`src/rtl/sprattr_scan_pkg.sv`:
```
// Shared definitions for the sprite attribute table and its line scan engine.
package sprattr_scan_pkg;

  // io register window
  localparam logic [3:0] A_SEL  = 4'h4;
  localparam logic [3:0] A_XL   = 4'h5;
  localparam logic [3:0] A_XH   = 4'h6;
  localparam logic [3:0] A_Y    = 4'h7;
  localparam logic [3:0] A_IDX  = 4'h8;
  localparam logic [3:0] A_ATTR = 4'h9;
  localparam logic [3:0] A_CTRL = 4'hA;

  // ATTR byte layout; bit0 carries idx[8]
  localparam int AB_EN     = 7;
  localparam int AB_PRI    = 6;
  localparam int AB_PAL_HI = 5;
  localparam int AB_PAL_LO = 4;
  localparam int AB_H16    = 3;
  localparam int AB_VF     = 2;
  localparam int AB_HF     = 1;
  localparam int AB_IDX8   = 0;

  // sprite heights
  localparam logic [7:0] H_SMALL = 8'd8;
  localparam logic [7:0] H_TALL  = 8'd16;

  // one table entry, 33 bits
  typedef struct packed {
    logic       enable;
    logic       prio;
    logic [1:0] palette;
    logic       h16;
    logic       vflip;
    logic       hflip;
    logic [8:0] idx;
    logic [7:0] y;
    logic [8:0] x;
  } spr_entry_t;

  typedef enum logic [1:0] {
    S_IDLE,
    S_EVAL,
    S_EMIT,
    S_DONE
  } scan_st_t;

  // reassemble the ATTR register view of an entry
  function automatic logic [7:0] attr_byte(input spr_entry_t e);
    return {e.enable, e.prio, e.palette, e.h16, e.vflip, e.hflip, e.idx[8]};
  endfunction

endpackage

```
`src/rtl/sprattr_ram.sv`:
```
// Sprite entry storage: byte-lane writes from the CPU, two async read ports.
module sprattr_ram
  import sprattr_scan_pkg::*;
#(
  parameter int NUM_SPR = 64,
  parameter int SEL_W   = $clog2(NUM_SPR)
) (
  input  logic             clk,
  input  logic [SEL_W-1:0] cpu_sel,
  input  logic [7:0]       wdata,
  input  logic             we_xl,
  input  logic             we_xh,
  input  logic             we_y,
  input  logic             we_idx,
  input  logic             we_attr,
  output spr_entry_t       cpu_rd,
  input  logic [SEL_W-1:0] scan_sel,
  output spr_entry_t       scan_rd
);

  spr_entry_t mem [NUM_SPR];

  // field writes land on the selected entry; contents are never reset
  always_ff @(posedge clk) begin
    if (we_xl)  mem[cpu_sel].x[7:0]   <= wdata;
    if (we_xh)  mem[cpu_sel].x[8]     <= wdata[0];
    if (we_y)   mem[cpu_sel].y        <= wdata;
    if (we_idx) mem[cpu_sel].idx[7:0] <= wdata;
    if (we_attr) begin
      mem[cpu_sel].idx[8]  <= wdata[AB_IDX8];
      mem[cpu_sel].enable  <= wdata[AB_EN];
      mem[cpu_sel].prio    <= wdata[AB_PRI];
      mem[cpu_sel].palette <= wdata[AB_PAL_HI:AB_PAL_LO];
      mem[cpu_sel].h16     <= wdata[AB_H16];
      mem[cpu_sel].vflip   <= wdata[AB_VF];
      mem[cpu_sel].hflip   <= wdata[AB_HF];
    end
  end

  // reads see the pre-edge contents, so a same-cycle write is invisible to the scan
  assign cpu_rd  = mem[cpu_sel];
  assign scan_rd = mem[scan_sel];

endmodule

```
`src/rtl/sprattr_scan.sv`:
```
// Sprite attribute table with CPU register window and per-line scan engine.
module sprattr_scan
  import sprattr_scan_pkg::*;
#(
  parameter int NUM_SPR  = 64,
  parameter int SEL_W    = $clog2(NUM_SPR),
  parameter int MAX_LINE = 16
) (
  input  logic             clk,
  input  logic             reset_n,
  input  logic [3:0]       io_addr,
  input  logic [7:0]       io_wrdata,
  input  logic             io_wren,
  output logic [7:0]       io_rddata,
  input  logic             scan_start,
  input  logic [7:0]       scan_line,
  output logic             scan_busy,
  output logic             scan_done,
  output logic             scan_ovf,
  output logic             out_valid,
  input  logic             out_ready,
  output logic [SEL_W-1:0] out_sel,
  output logic [8:0]       out_x,
  output logic [8:0]       out_idx,
  output logic [3:0]       out_row,
  output logic             out_priority,
  output logic             out_hflip,
  output logic [1:0]       out_palette,
  output logic             out_h16
);

  localparam int              CNT_W   = $clog2(MAX_LINE + 1);
  localparam logic [SEL_W-1:0] LAST   = SEL_W'(NUM_SPR - 1);
  localparam logic [CNT_W-1:0] CNT_LST = CNT_W'(MAX_LINE - 1);

  logic [SEL_W-1:0] sel;
  logic             auto_inc;

  logic we_xl, we_xh, we_y, we_idx, we_attr;
  spr_entry_t cpu_rd, scan_rd;

  scan_st_t         st;
  logic [7:0]       line_q;
  logic [SEL_W-1:0] scan_i;
  logic [CNT_W-1:0] cnt;
  logic             full;

  logic [7:0] row;
  logic [7:0] hgt;
  logic       hit;
  logic [3:0] eff_row;

  assign we_xl   = io_wren && (io_addr == A_XL);
  assign we_xh   = io_wren && (io_addr == A_XH);
  assign we_y    = io_wren && (io_addr == A_Y);
  assign we_idx  = io_wren && (io_addr == A_IDX);
  assign we_attr = io_wren && (io_addr == A_ATTR);

  sprattr_ram #(
    .NUM_SPR (NUM_SPR),
    .SEL_W   (SEL_W)
  ) u_ram (
    .clk      (clk),
    .cpu_sel  (sel),
    .wdata    (io_wrdata),
    .we_xl    (we_xl),
    .we_xh    (we_xh),
    .we_y     (we_y),
    .we_idx   (we_idx),
    .we_attr  (we_attr),
    .cpu_rd   (cpu_rd),
    .scan_sel (scan_i),
    .scan_rd  (scan_rd)
  );

  // select and control registers; ATTR writes optionally step the select
  always_ff @(posedge clk or negedge reset_n) begin
    if (!reset_n) begin
      sel      <= '0;
      auto_inc <= 1'b0;
    end else if (io_wren) begin
      case (io_addr)
        A_SEL:  sel      <= io_wrdata[SEL_W-1:0];
        A_CTRL: auto_inc <= io_wrdata[0];
        A_ATTR: if (auto_inc) sel <= sel + 1'b1;
        default: ;
      endcase
    end
  end

  // combinational register read-back
  always_comb begin
    io_rddata = 8'h00;
    case (io_addr)
      A_SEL:  io_rddata = 8'(sel);
      A_XL:   io_rddata = cpu_rd.x[7:0];
      A_XH:   io_rddata = {7'b0, cpu_rd.x[8]};
      A_Y:    io_rddata = cpu_rd.y;
      A_IDX:  io_rddata = cpu_rd.idx[7:0];
      A_ATTR: io_rddata = attr_byte(cpu_rd);
      A_CTRL: io_rddata = {7'b0, auto_inc};
      default: io_rddata = 8'h00;
    endcase
  end

  // vertical hit test of the entry under evaluation; row wraps mod 256
  always_comb begin
    row     = line_q - scan_rd.y;
    hgt     = scan_rd.h16 ? H_TALL : H_SMALL;
    hit     = scan_rd.enable && (row < hgt);
    // h-1-row in 4 bits: 16 truncates to 0, so 0-1-row == 15-row
    eff_row = scan_rd.vflip ? (hgt[3:0] - 4'd1 - row[3:0]) : row[3:0];
  end

  // scan FSM: one entry per EVAL cycle, EMIT holds a stream entry until taken
  always_ff @(posedge clk or negedge reset_n) begin
    if (!reset_n) begin
      st           <= S_IDLE;
      line_q       <= '0;
      scan_i       <= '0;
      cnt          <= '0;
      full         <= 1'b0;
      scan_busy    <= 1'b0;
      scan_done    <= 1'b0;
      scan_ovf     <= 1'b0;
      out_valid    <= 1'b0;
      out_sel      <= '0;
      out_x        <= '0;
      out_idx      <= '0;
      out_row      <= '0;
      out_priority <= 1'b0;
      out_hflip    <= 1'b0;
      out_palette  <= '0;
      out_h16      <= 1'b0;
    end else begin
      scan_done <= 1'b0;
      case (st)
        S_IDLE: begin
          if (scan_start) begin
            line_q    <= scan_line;
            scan_ovf  <= 1'b0;
            cnt       <= '0;
            full      <= 1'b0;
            scan_i    <= '0;
            scan_busy <= 1'b1;
            st        <= S_EVAL;
          end
        end
        S_EVAL: begin
          if (hit && full) begin
            // line budget spent and another sprite wants this line
            scan_ovf <= 1'b1;
            st       <= S_DONE;
          end else if (hit) begin
            out_sel      <= scan_i;
            out_x        <= scan_rd.x;
            out_idx      <= scan_rd.idx;
            out_row      <= eff_row;
            out_priority <= scan_rd.prio;
            out_hflip    <= scan_rd.hflip;
            out_palette  <= scan_rd.palette;
            out_h16      <= scan_rd.h16;
            out_valid    <= 1'b1;
            st           <= S_EMIT;
          end else if (scan_i == LAST) begin
            st <= S_DONE;
          end else begin
            scan_i <= scan_i + 1'b1;
          end
        end
        S_EMIT: begin
          if (out_ready) begin
            out_valid <= 1'b0;
            cnt       <= cnt + 1'b1;
            if (scan_i == LAST) begin
              st <= S_DONE;
            end else begin
              // after the last permitted emit, keep walking only to detect overflow
              if (cnt == CNT_LST) full <= 1'b1;
              scan_i <= scan_i + 1'b1;
              st     <= S_EVAL;
            end
          end
        end
        S_DONE: begin
          scan_done <= 1'b1;
          scan_busy <= 1'b0;
          st        <= S_IDLE;
        end
        default: st <= S_IDLE;
      endcase
    end
  end

endmodule

```
`config.mk`:
```
export PLATFORM = ihp-sg13g2
export DESIGN_NAME = sprattr_scan
export DESIGN_NICKNAME = d
export VERILOG_FILES = /design/src/rtl/sprattr_scan_pkg.sv /design/src/rtl/sprattr_ram.sv /design/src/rtl/sprattr_scan.sv
export SDC_FILE = /design/constraint.sdc
export NUM_CORES = 2
export LEC_CHECK = 0
export BUFFER_PORTS_ARGS = -buffer_cell sg13g2_buf_2
export CORE_MARGIN = 25
export CORE_UTILIZATION = 30
export CTS_CLUSTER_SIZE = 4
export DETAILED_ROUTE_END_ITERATION = 10
export PLACE_DENSITY = 0.51
export SYNTH_ARGS = -nofsm -noshare
export SYNTH_HDL_FRONTEND = slang
export SYNTH_SLANG_ARGS = --single-unit
```
`constraint.sdc`:
```
create_clock -name clk -period 2.4 [get_ports clk]
set_input_delay 0.72 -clock clk [delete_from_list [all_inputs] [get_ports clk]]
set_output_delay 0.72 -clock clk [all_outputs]
set_load 0.01 [all_outputs]
```
`ihp-sg13g2_excerpts/config.mk`:
```
# From ihp-sg13g2/config.mk (excerpt)
# The design's config.mk overrides what is set with ?=.
export DONT_USE_CELLS += \
sg13g2_lgcp_1 \
sg13g2_sighold \
sg13g2_slgcp_1 \
sg13g2_dfrbp_2
export IO_PLACER_V ?= Metal2
export IO_PLACER_H ?= Metal3
export MIN_ROUTING_LAYER    ?= Metal2
export MAX_ROUTING_LAYER    ?= Metal5
```
`ihp-sg13g2_excerpts/tech.lef`:
```
# From ihp-sg13g2/lef/sg13g2_tech.lef (excerpt)
LAYER Metal1
  TYPE ROUTING ;
  DIRECTION HORIZONTAL ;
  PITCH 0.42 ;
  WIDTH 0.16 ;
END Metal1
LAYER Metal2
  TYPE ROUTING ;
  DIRECTION VERTICAL ;
  PITCH 0.48 ;
  WIDTH 0.20 ;
END Metal2
LAYER Metal3
  TYPE ROUTING ;
  DIRECTION HORIZONTAL ;
  PITCH 0.42 ;
  WIDTH 0.20 ;
END Metal3
LAYER Metal4
  TYPE ROUTING ;
  DIRECTION VERTICAL ;
  PITCH 0.48 ;
  WIDTH 0.20 ;
END Metal4
LAYER Metal5
  TYPE ROUTING ;
  DIRECTION HORIZONTAL ;
  PITCH 0.42 ;
  WIDTH 0.20 ;
END Metal5
# From ihp-sg13g2/lef/sg13g2_stdcell.lef (excerpt)
SITE CoreSite
  CLASS CORE ;
  SIZE 0.48 BY 3.78 ;
END CoreSite
```
`ihp-sg13g2_excerpts/setRC.tcl`:
```
# From ihp-sg13g2/setRC.tcl (excerpt)
# Resistance in kohm and capacitance in pF, per um of wire. Final timing uses extracted values instead.
set_layer_rc -layer Metal2 -resistance 2.53519E-03 -capacitance 1.69121E-04
set_layer_rc -layer Metal3 -resistance 1.54329E-03 -capacitance 1.82832E-04
set_layer_rc -layer Metal4 -resistance 6.31424E-04 -capacitance 1.66454E-04
set_layer_rc -layer Metal5 -resistance 6.84051E-04 -capacitance 8.57431E-05
set_wire_rc -signal -resistance 2.07259E-03 -capacitance 1.73072E-04
set_wire_rc -clock -resistance 2.48603E-03 -capacitance 1.44812E-04
```
`ihp-sg13g2_excerpts/cells.lib`:
```
/* An excerpt, not the whole library; the values are those that the flow read. Cells: for some kinds
   of gate, the type with the most total area after synthesis. It also covers part of the worst
   setup path after synthesis. Delay tables are given for some arcs of that path, cut to the rows
   and columns near its slews and loads. Of an arc's conditions, only those that set its delay on
   the path are kept. Everything else is left out. */
/* ihp-sg13g2/lib/sg13g2_stdcell_typ_1p20V_25C.lib */
library (sg13g2_stdcell_typ_1p20V_25C) {
  delay_model : table_lookup;
  capacitive_load_unit (1,pf);
  leakage_power_unit : "1pW";
  time_unit : "1ns";
  voltage_unit : "1V";
  nom_temperature : 25;
  nom_voltage : 1.2;
  operating_conditions (sg13g2_stdcell_typ_1p20V_25C) {
    process : 1;
    temperature : 25;
    voltage : 1.2;
  }
  lu_table_template (TIMING_DELAY_7x7ds1) {
    variable_1 : input_net_transition;
    variable_2 : total_output_net_capacitance;
  }
  cell (sg13g2_a22oi_1) {
    area : 10.8486;
    cell_leakage_power : 138.865;
    pin (Y) {
      direction : "output";
      function : "!((A1*A2)+(B1*B2))";
      timing () {
        related_pin : "B1";
        timing_sense : negative_unate;
        timing_type : combinational;
        when : "(A1 * !A2)";
        cell_rise (TIMING_DELAY_7x7ds1) {
          index_1 ("0.0186, 0.0966");
          index_2 ("0.001, 0.0234");
          values ( \
            "0.0570122, 0.189285", \
            "0.0875936, 0.225227" \
          );
        }
      }
    }
    pin (A1) {
      direction : "input";
      capacitance : 0.00310361;
    }
    pin (A2) {
      direction : "input";
      capacitance : 0.00309569;
    }
    pin (B1) {
      direction : "input";
      capacitance : 0.00303787;
    }
    pin (B2) {
      direction : "input";
      capacitance : 0.00301539;
    }
  }
  cell (sg13g2_buf_1) {
    area : 7.2576;
    cell_leakage_power : 110.317;
    pin (X) {
      direction : "output";
      function : "A";
    }
    pin (A) {
      direction : "input";
      capacitance : 0.00226339;
    }
  }
  cell (sg13g2_dfrbpq_1) {
    area : 48.9888;
    cell_leakage_power : 510.516;
    pin (Q) {
      direction : "output";
      function : "IQ";
      timing () {
        related_pin : "CLK";
        timing_sense : non_unate;
        timing_type : rising_edge;
        cell_rise (TIMING_DELAY_7x7ds1) {
          index_1 ("0.0186, 0.0966");
          index_2 ("0.001, 0.0234");
          values ( \
            "0.156312, 0.221556", \
            "0.193883, 0.259702" \
          );
        }
      }
    }
    pin (CLK) {
      direction : "input";
      capacitance : 0.00276968;
    }
    pin (D) {
      direction : "input";
      capacitance : 0.00141962;
    }
    pin (RESET_B) {
      direction : "input";
      capacitance : 0.00508666;
    }
    ff (IQ,IQN) {
      clear : "RESET_B'";
      clocked_on : "CLK";
      next_state : "D";
    }
  }
  cell (sg13g2_mux2_1) {
    area : 18.144;
    cell_leakage_power : 246.339;
    pin (X) {
      direction : "output";
      function : "(!S*A0)+(S*A1)";
      timing () {
        related_pin : "A1";
        timing_sense : positive_unate;
        timing_type : combinational;
        cell_fall (TIMING_DELAY_7x7ds1) {
          index_1 ("0.0186, 0.0966");
          index_2 ("0.001, 0.0234");
          values ( \
            "0.0969935, 0.171768", \
            "0.128675, 0.204437" \
          );
        }
      }
    }
    pin (A0) {
      direction : "input";
      capacitance : 0.00278055;
    }
    pin (A1) {
      direction : "input";
      capacitance : 0.00288461;
    }
    pin (S) {
      direction : "input";
      capacitance : 0.00505031;
    }
  }
  cell (sg13g2_nand2_1) {
    area : 7.2576;
    cell_leakage_power : 81.2456;
    pin (Y) {
      direction : "output";
      function : "!(A*B)";
    }
    pin (A) {
      direction : "input";
      capacitance : 0.00288593;
    }
    pin (B) {
      direction : "input";
      capacitance : 0.00297812;
    }
  }
  cell (sg13g2_nand4_1) {
    area : 10.8864;
    pin (Y) {
      direction : "output";
      function : "!(A*B*C*D)";
      timing () {
        related_pin : "A";
        timing_sense : negative_unate;
        timing_type : combinational;
        cell_fall (TIMING_DELAY_7x7ds1) {
          index_1 ("0.0186, 0.0966, 0.174");
          index_2 ("0.001, 0.0234, 0.039");
          values ( \
            "0.0571422, 0.23621, 0.358715", \
            "0.0832838, 0.269501, 0.392465", \
            "0.101703, 0.302745, 0.426483" \
          );
        }
      }
    }
    pin (A) {
      direction : "input";
      capacitance : 0.00287103;
    }
    pin (B) {
      direction : "input";
      capacitance : 0.00301034;
    }
    pin (C) {
      direction : "input";
      capacitance : 0.00302907;
    }
    pin (D) {
      direction : "input";
      capacitance : 0.00299934;
    }
  }
}
```
Word-level counts from Yosys, hierarchy flattened. Memory sizes are Yosys's and may differ from the RTL's. Cells that the tools add are included.

RAM bits: 2112. Input bits: 25. Output and inout bits: 45. Memories: 1. Register bits: 66.

Memories: u_ram.mem (words 64, width 33, read ports 2, clocked after memory_dff 0, wr ports 1, line sprattr_ram.sv:21) `spr_entry_t mem [NUM_SPR];`.

Bitwise operators: 1. $lt $le $gt $ge: 1. Reduce and logical (&&, ||, !) cells: 25. Mux-type cells: 45. $add $sub $neg: 6. Eq/ne operators: 22.

Operators with widths (number): one-hot mux 8 bit (7 select lines) (1); 2-to-1 mux 6 bit (6); 2-to-1 mux 1 bit (20); inequality test 2 bit (second input constant) (9); one-hot mux 6 bit (3 select lines) (1); == test 4 x 3 -> 1 bit (second input constant) (4); 2-to-1 mux 5 bit (3); AND reduction 3 bit (5); adder 6 x 1 -> 6 bit (second input constant) (2); == test 4 bit (second input constant) (3); 2-to-1 mux 2 bit (6); one-hot mux 6 bit (2 select lines) (1); one-hot mux 5 bit (2 select lines) (1); AND reduction 5 bit (2); nonzero test 2 bit (5); less-than comparator 8 x 5 -> 1 bit (1); one-hot mux 1 bit (2 select lines) (4); one-hot mux 2 bit (4 select lines) (1); subtractor 8 bit (1); logical AND 1 bit (7); == test 6 bit (second input constant) (1); AND reduction 2 bit (3); adder 5 x 1 -> 5 bit (second input constant) (1); == test 5 x 4 -> 1 bit (second input constant) (1); other kinds (10) (11).

Logic depth before layout (Yosys ltp). An unclocked memory read counts as a cell.

Depth after elaboration: 7. Mapped depth: 21. Mapped depth without buffers: 12.

Hierarchy. Synthesis repeated with hierarchy kept, for this count alone.

Cell total of the unflattened synthesis: 9150. Area, all modules: 223931.2 um2.

Modules (own cells, without submodules): sprattr_ram (area each 217158.9 um2, seq. area each 103464.3 um2, times used 1, cells an instance 8754); sprattr_scan (area each 6772.3 um2, seq. area each 3233.3 um2, times used 1, cells an instance 396).

Worst setup path after synthesis. No wires, ideal clock.

Path kind: register -> output. From: register sel[0]. To: output io_rddata[5]. Arrival time: 1.940 ns. Cell stages (with the launch flop): 11. Path slack: -0.260 ns. Path buffers: 4. Cells stage by stage: dfrbpq_1 buf_2 buf_2 buf_1 buf_1 mux4_1 mux2_1 a22oi_1 nand4_1 a22oi_1 nand4_1.

Word-level cells in the longest chain between the ends: 2.

RTL lines: from (decl) (line sprattr_scan.sv:36) `logic [SEL_W-1:0] sel;`; from (signal assigned) (line sprattr_scan.sv:83) `A_SEL: sel <= io_wrdata[SEL_W-1:0];`; from (signal assigned) (line sprattr_scan.sv:85) `A_ATTR: if (auto_inc) sel <= sel + 1'b1;`; memory read (64 x 33 bit); one-hot mux 8 bit (7 select lines) (line sprattr_scan.sv:94) `case (io_addr)`; to (decl) (line sprattr_scan.sv:14) `output logic [7:0] io_rddata,`.

Every way passes these cells.

Worst setup path after layout.
From: register sel[0]. To: output io_rddata[3].

The elaborated chain is that of the path after synthesis.

Use of the excerpt's cells after synthesis.
Instances and area: dfrbpq_1 (number 2178, area 106697.6 um2); mux2_1 (number 2474, area 44888.3 um2); a22oi_1 (number 727, area 7886.9 um2); buf_1 (number 707, area 5131.1 um2); nand2_1 (number 322, area 2336.9 um2); nand4_1 (number 146, area 1589.4 um2); other types (33) (number 2106, area 42413.4 um2); all cells (number 8660, area 210943.7 um2).

Cell delays on the worst setup path before layout. No wires, ideal clock.

Path kind: register -> output. Clock arrival at the launching flip-flop: 0.0000 ns.

Arcs: dfrbpq_1 (timing arc CLK -> Q, edge in and out rise -> rise, slew at the input 0.0000 ns, load capacitance 0.0050 pF, arc delay 0.1589 ns, output arrival 0.1589 ns); buf_2 (timing arc A -> X, edge in and out rise -> rise, slew at the input 0.0324 ns, load capacitance 0.0357 pF, arc delay 0.1159 ns, output arrival 0.2748 ns); buf_2 (timing arc A -> X, edge in and out rise -> rise, slew at the input 0.0827 ns, load capacitance 0.0496 pF, arc delay 0.1618 ns, output arrival 0.4366 ns); buf_1 (timing arc A -> X, edge in and out rise -> rise, slew at the input 0.1101 ns, load capacitance 0.0793 pF, arc delay 0.3088 ns, output arrival 0.7454 ns); buf_1 (timing arc A -> X, edge in and out rise -> rise, slew at the input 0.3293 ns, load capacitance 0.0773 pF, arc delay 0.3526 ns, output arrival 1.0980 ns); mux4_1 (timing arc S0 -> X, edge in and out rise -> fall, slew at the input 0.3222 ns, load capacitance 0.0028 pF, arc delay 0.3018 ns, output arrival 1.3997 ns); mux2_1 (timing arc A1 -> X, edge in and out fall -> fall, slew at the input 0.0438 ns, load capacitance 0.0030 pF, arc delay 0.1138 ns, output arrival 1.5135 ns); a22oi_1 (timing arc B2 -> Y, edge in and out fall -> rise, slew at the input 0.0356 ns, load capacitance 0.0031 pF, arc delay 0.0676 ns, output arrival 1.5811 ns); nand4_1 (timing arc D -> Y, edge in and out rise -> fall, slew at the input 0.0773 ns, load capacitance 0.0029 pF, arc delay 0.1177 ns, output arrival 1.6988 ns); a22oi_1 (timing arc B1 -> Y, edge in and out fall -> rise, slew at the input 0.0772 ns, load capacitance 0.0029 pF, arc delay 0.0916 ns, output arrival 1.7904 ns); nand4_1 (timing arc A -> Y, edge in and out rise -> fall, slew at the input 0.0727 ns, load capacitance 0.0100 pF, arc delay 0.1492 ns, output arrival 1.9396 ns).

Arrival time: 1.9396 ns. Required time: 1.6800 ns. Path slack: -0.2596 ns.

==> flow_metrics.py <==
metrics = {
    "drt": {
        "wl_per_cell_microns": 52.5,
        "drtIter0Drc": 7202,
        "metal4_length_microns": 38400,
        "drt_pass1_iterations": 5,
        "drt-vias-per-instance": 6.88,
        "wl_metal3_microns": 324000,
        "drc_errors": 0,
        "wl_metal2_microns": 337000,
        "routed_wl_microns": 705000,
        "ant_nets": 0,
        "via_count": 92300,
    },
    "global_routing": {
        "grt_max_degree": 17,
        "grt_util_all_layers_pct": 11.1,
        "grt_pass1_vias": 94200,
        "grt_first_pass_wirelength_microns": 947000,
        "grt.overflow.total": 0,
        "antenna_found_initial": 12,
    },
    "cells_and_area": {
        "fillCellCount": 40400,
        "fin_nets": 13400,
        "area_growth_pct": 36.2,
        "layout-drive-gt1-share_pct": 16.7,
        "fin_area_sq_um": 287000,
    },
    "clocking": {
        "cts_htree_levels": 7,
        "clk_latency_ns": 0.57,
        "cts_buffer_depth": 5,
        "root_buffer": "buf_16",
        "cts_tree": "built",
        "cts.clk_slew.worst_paths_ns": 0.02,
        "numCtsBuffers": 742,
        "cts.hold.buffers_added": 0,
        "numClockSinks": 2178,
    },
    "floorplan": {
        "dieWidth_microns": 889,
        "coreArea_sq_um": 700000,
        "io_pins": 70,
        "tap_cells": 0,
        "initial_core_util_pct": 30.1,
        "num_rows": 221,
        "die_h_microns": 889,
        "die-area_sq_um": 790000,
    },
    "logic_synthesis": {
        "syn_area_per_cell_sq_um": 24.4,
        "synth_compound_area_share_pct": 5.76,
        "ys_ff_latch": 2178,
        "ys_warn_count": 1,
        "syn-instance-count": 8660,
        "synthSimpleGateAreaFrac_pct": 4.11,
        "synth_comb_area_leader": "multiplexers",
        "syn_area_sq_um": 211000,
        "synthMuxAreaShare_pct": 34.5,
        "synth_cell_types": 39,
        "synth_seq_area_share_pct": 50.6,
        "synth-xor-area-share_pct": 0.0963,
    },
    "sta": {
        "worst_pin_slew_ns": 0.563,
        "setup_viol": 53,
        "rsz0062_at_grt": "true",
        "report.final.hold_viol_count": 0,
        "drv_fanout": 5,
        "period_minus_slack_ns": 4.17,
        "fin_crit_sh_pct": 174,
        "finClkSkew_ns": 0.0323,
        "max_slew_margin_pct": 77.6,
        "timing.final.ws_setup_ns": -1.77,
        "fmaxAchievable_mhz": 240,
        "final_max_slew_viol_count": 0,
    },
    "min_path": {
        "hp-class": "reg2reg",
    },
    "power": {
        "p_leak_uw": 28.3,
        "ir_worst_vdd_mv": 18.1,
        "power_density_nw_per_um2": 530,
    },
    "placement": {
        "gp_congestion": 0.533,
        "pre_cts_ws_ns": -1.51,
        "dp_hpwl_microns": 545000,
        "placed_area_sq_um": 248000,
        "io_buffer_count": 69,
    },
    "setup_path": {
        "path_cells": "buf_8 -> nor2_1 -> and2_2 -> buf_8 -> buf_16 -> buf_4 -> a22oi_1 -> nand4_1 -> buf_4 -> a22oi_1 -> o21ai_1 -> nor4_2 -> buf_2 -> nor2_2 -> a221oi_1 -> buf_2 -> nand3_1 -> buf_4 -> buf_8",
        "worstSetupStartpointType": "flop",
        "path_max_fanout": 7,
        "arrival_ns": 3.45,
        "crit_required_ns": 1.68,
        "critPathKind": "reg2out",
        "crit_buf_inv": 9,
        "max_stage_delay_ns": 0.32,
        "crit_path_top_delay_cell": "nand4_1",
        "cp_top_family": "buffers and inverters",
        "critPathCaptureType": "output pin",
    },
    "run_status": {
        "outcome": "complete, but fails checks",
        "violations": "fanout limit, setup timing",
    },
    "run": {
        "max_cap_violations": 0,
    },
}
stage by stage:
step                      utilization [%]  setup TNS [ns]  total power (uW)  instances  hold WS, ns
after floorplan                         -          -0.125             74300      10800        0.282
after global placement               35.4          -48.34             86300      12500        0.292
after detailed placement             35.4          -45.77             86400      12500        0.294
after CTS                            40.8          -33.06            151000      13300        0.127
after global routing                 41.0          -41.93            155000      13400        0.107
final                                41.0          -31.38            152000      13400        0.296
repair_timing:
action	CTS	global route
hold endpoints to repair	0	0
setup endpoints to repair	152	104
resized for setup	267	104
setup buffers	59	110
gates cloned	0	0
pin swaps	94	101
power breakdown:
group | switching [uW] | total [uW] | internal, uW
clock | 17100 | 63900 | 46800
sequential | 776 | 52000 | 51200
combinational | 16100 | 36400 | 20200
total | 34000 | 152000 | 118000
flip-flops by register name (all words and copies together) (netlist names):
signal and cells:
u_ram.mem 2112, out_palette 2, scan_i 6, cnt 5
full 1, scan_ovf 1, out_h16 1, out_row 4
sel 6, line_q 8, auto_inc 1, out_valid 1
st 2, out_hflip 1, out_priority 1, scan_busy 1
out_sel 6, out_x 9, out_idx 9, scan_done 1
layer usage:
layer	vias to the layer above	part of all wire [%]	global-route usage, %
Metal5	-	0.73	0.245
Metal4	179	5.5	0.860
Metal3	3847	46	18.7
Metal2	45200	48	25.3
Metal1	43000	-	-
logic make-up after synthesis:
family | count (synthesis)
muxes | 3207
DFF | 2178
buffers and inverters | 1137
AOI/OAI and AO/OA | 1113
and+or+nand+nor | 1010
xor gates and xnor gates | 14
other | 1
worst min-delay path: stages, from the launching register on:
cell,delay [ns]
dfrbpq_1,0.17
inv_1,0.03
o21ai_1,0.06
layout make-up:
| type | instances | area, sq um | share of cell area (%) |
|---|---|---|---|
| repair buffers | 2966 | 35800 | 12.5 |
| clock inverters | 1 | 7.26 | 0.00253 |
| clock buffers | 779 | 35200 | 12.2 |
| tie cells | 2112 | 15300 | 5.33 |
| flip-flops and latches | 2178 | 107000 | 37.1 |
| diodes | 13 | 70.8 | 0.0246 |
| inverters | 27 | 167 | 0.0581 |
| multi-input cells | 5344 | 94100 | 32.8 |
cells in the final DEF, fill, tap and decap left out, types with 5 or more instances in the layout:
cell type  synthesis  layout
mux2_1          2474    2469
nor2_1           215     207
nand2b_1          41      39
xnor2_1           10      10
and2_2             0      10
nor2b_1           14      11
nand3_1          115     115
nor3_2             2       5
a21o_1            18      17
a221oi_1         128     128
tiehi              1    2112
buf_4             33     401
dfrbpq_1        2178    2172
and2_1            48      38
nand2_2            1       6
dfrbpq_2           0       6
nor4_2             2      11
nor2_2             1       9
nand4_1          146     146
inv_1             25      22
or4_1              9       9
mux2_2             0       5
antennanp          0      13
nor3_1            39      36
a21oi_1           98      89
buf_16            23     869
nand3b_1           6       6
or2_1             17      16
nor4_1            18       9
nand2_1          322     317
mux4_1           733     733
o21ai_1          141     141
a21oi_2            1      10
buf_8             31     423
a22oi_1          727     727
buf_2            316     471
and4_1             6       6
buf_1            707    1581
synthesized netlist by cell type, drive strengths merged:
cell / n / area, sq um
buf: 1110 / 10300
a22oi: 727 / 7890
nand3: 115 / 1040
nor2b: 14 / 127
tiehi: 1 / 7.26
nand4: 146 / 1590
and4: 6 / 87.1
and3: 3 / 38.1
or2: 18 / 165
dfrbpq: 2178 / 107000
a21o: 18 / 229
a221oi: 128 / 1860
or3: 4 / 50.8
nor3: 41 / 386
mux2: 2474 / 44900
xor2: 4 / 58.1
and2: 48 / 435
nor4: 20 / 240
inv: 27 / 151
nand2b: 41 / 372
or4: 9 / 131
xnor2: 10 / 145
a21oi: 99 / 904
nand2: 323 / 2350
nand3b: 6 / 76.2
o21ai: 141 / 1280
nor2: 216 / 1570
mux4: 733 / 27900
worst paths after layout:
path / endpoint / start / cells past startpoint / slack, ns
min reg2reg: scan_busy$_DFFE_PN0P_ / scan_busy$_DFFE_PN0P_ / 2 / 0.30
max in group asynchronous: scan_i[5]$_DFFE_PN0P_ / reset_n / 3 / 1.31
max reg2reg: out_sel[3]$_DFFE_PN0P_ / scan_i[2]$_DFFE_PN0P_ / 24 / -0.56
min: scan_busy$_DFFE_PN0P_ / scan_busy$_DFFE_PN0P_ / 2 / 0.30
min in group asynchronous: out_palette[0]$_DFFE_PN0P_ / reset_n / 1 / 0.55
max: io_rddata[3] / sel[0]$_DFFE_PN0P_ / 19 / -1.77
No activity file was read; power rests on OpenSTA's default activity.
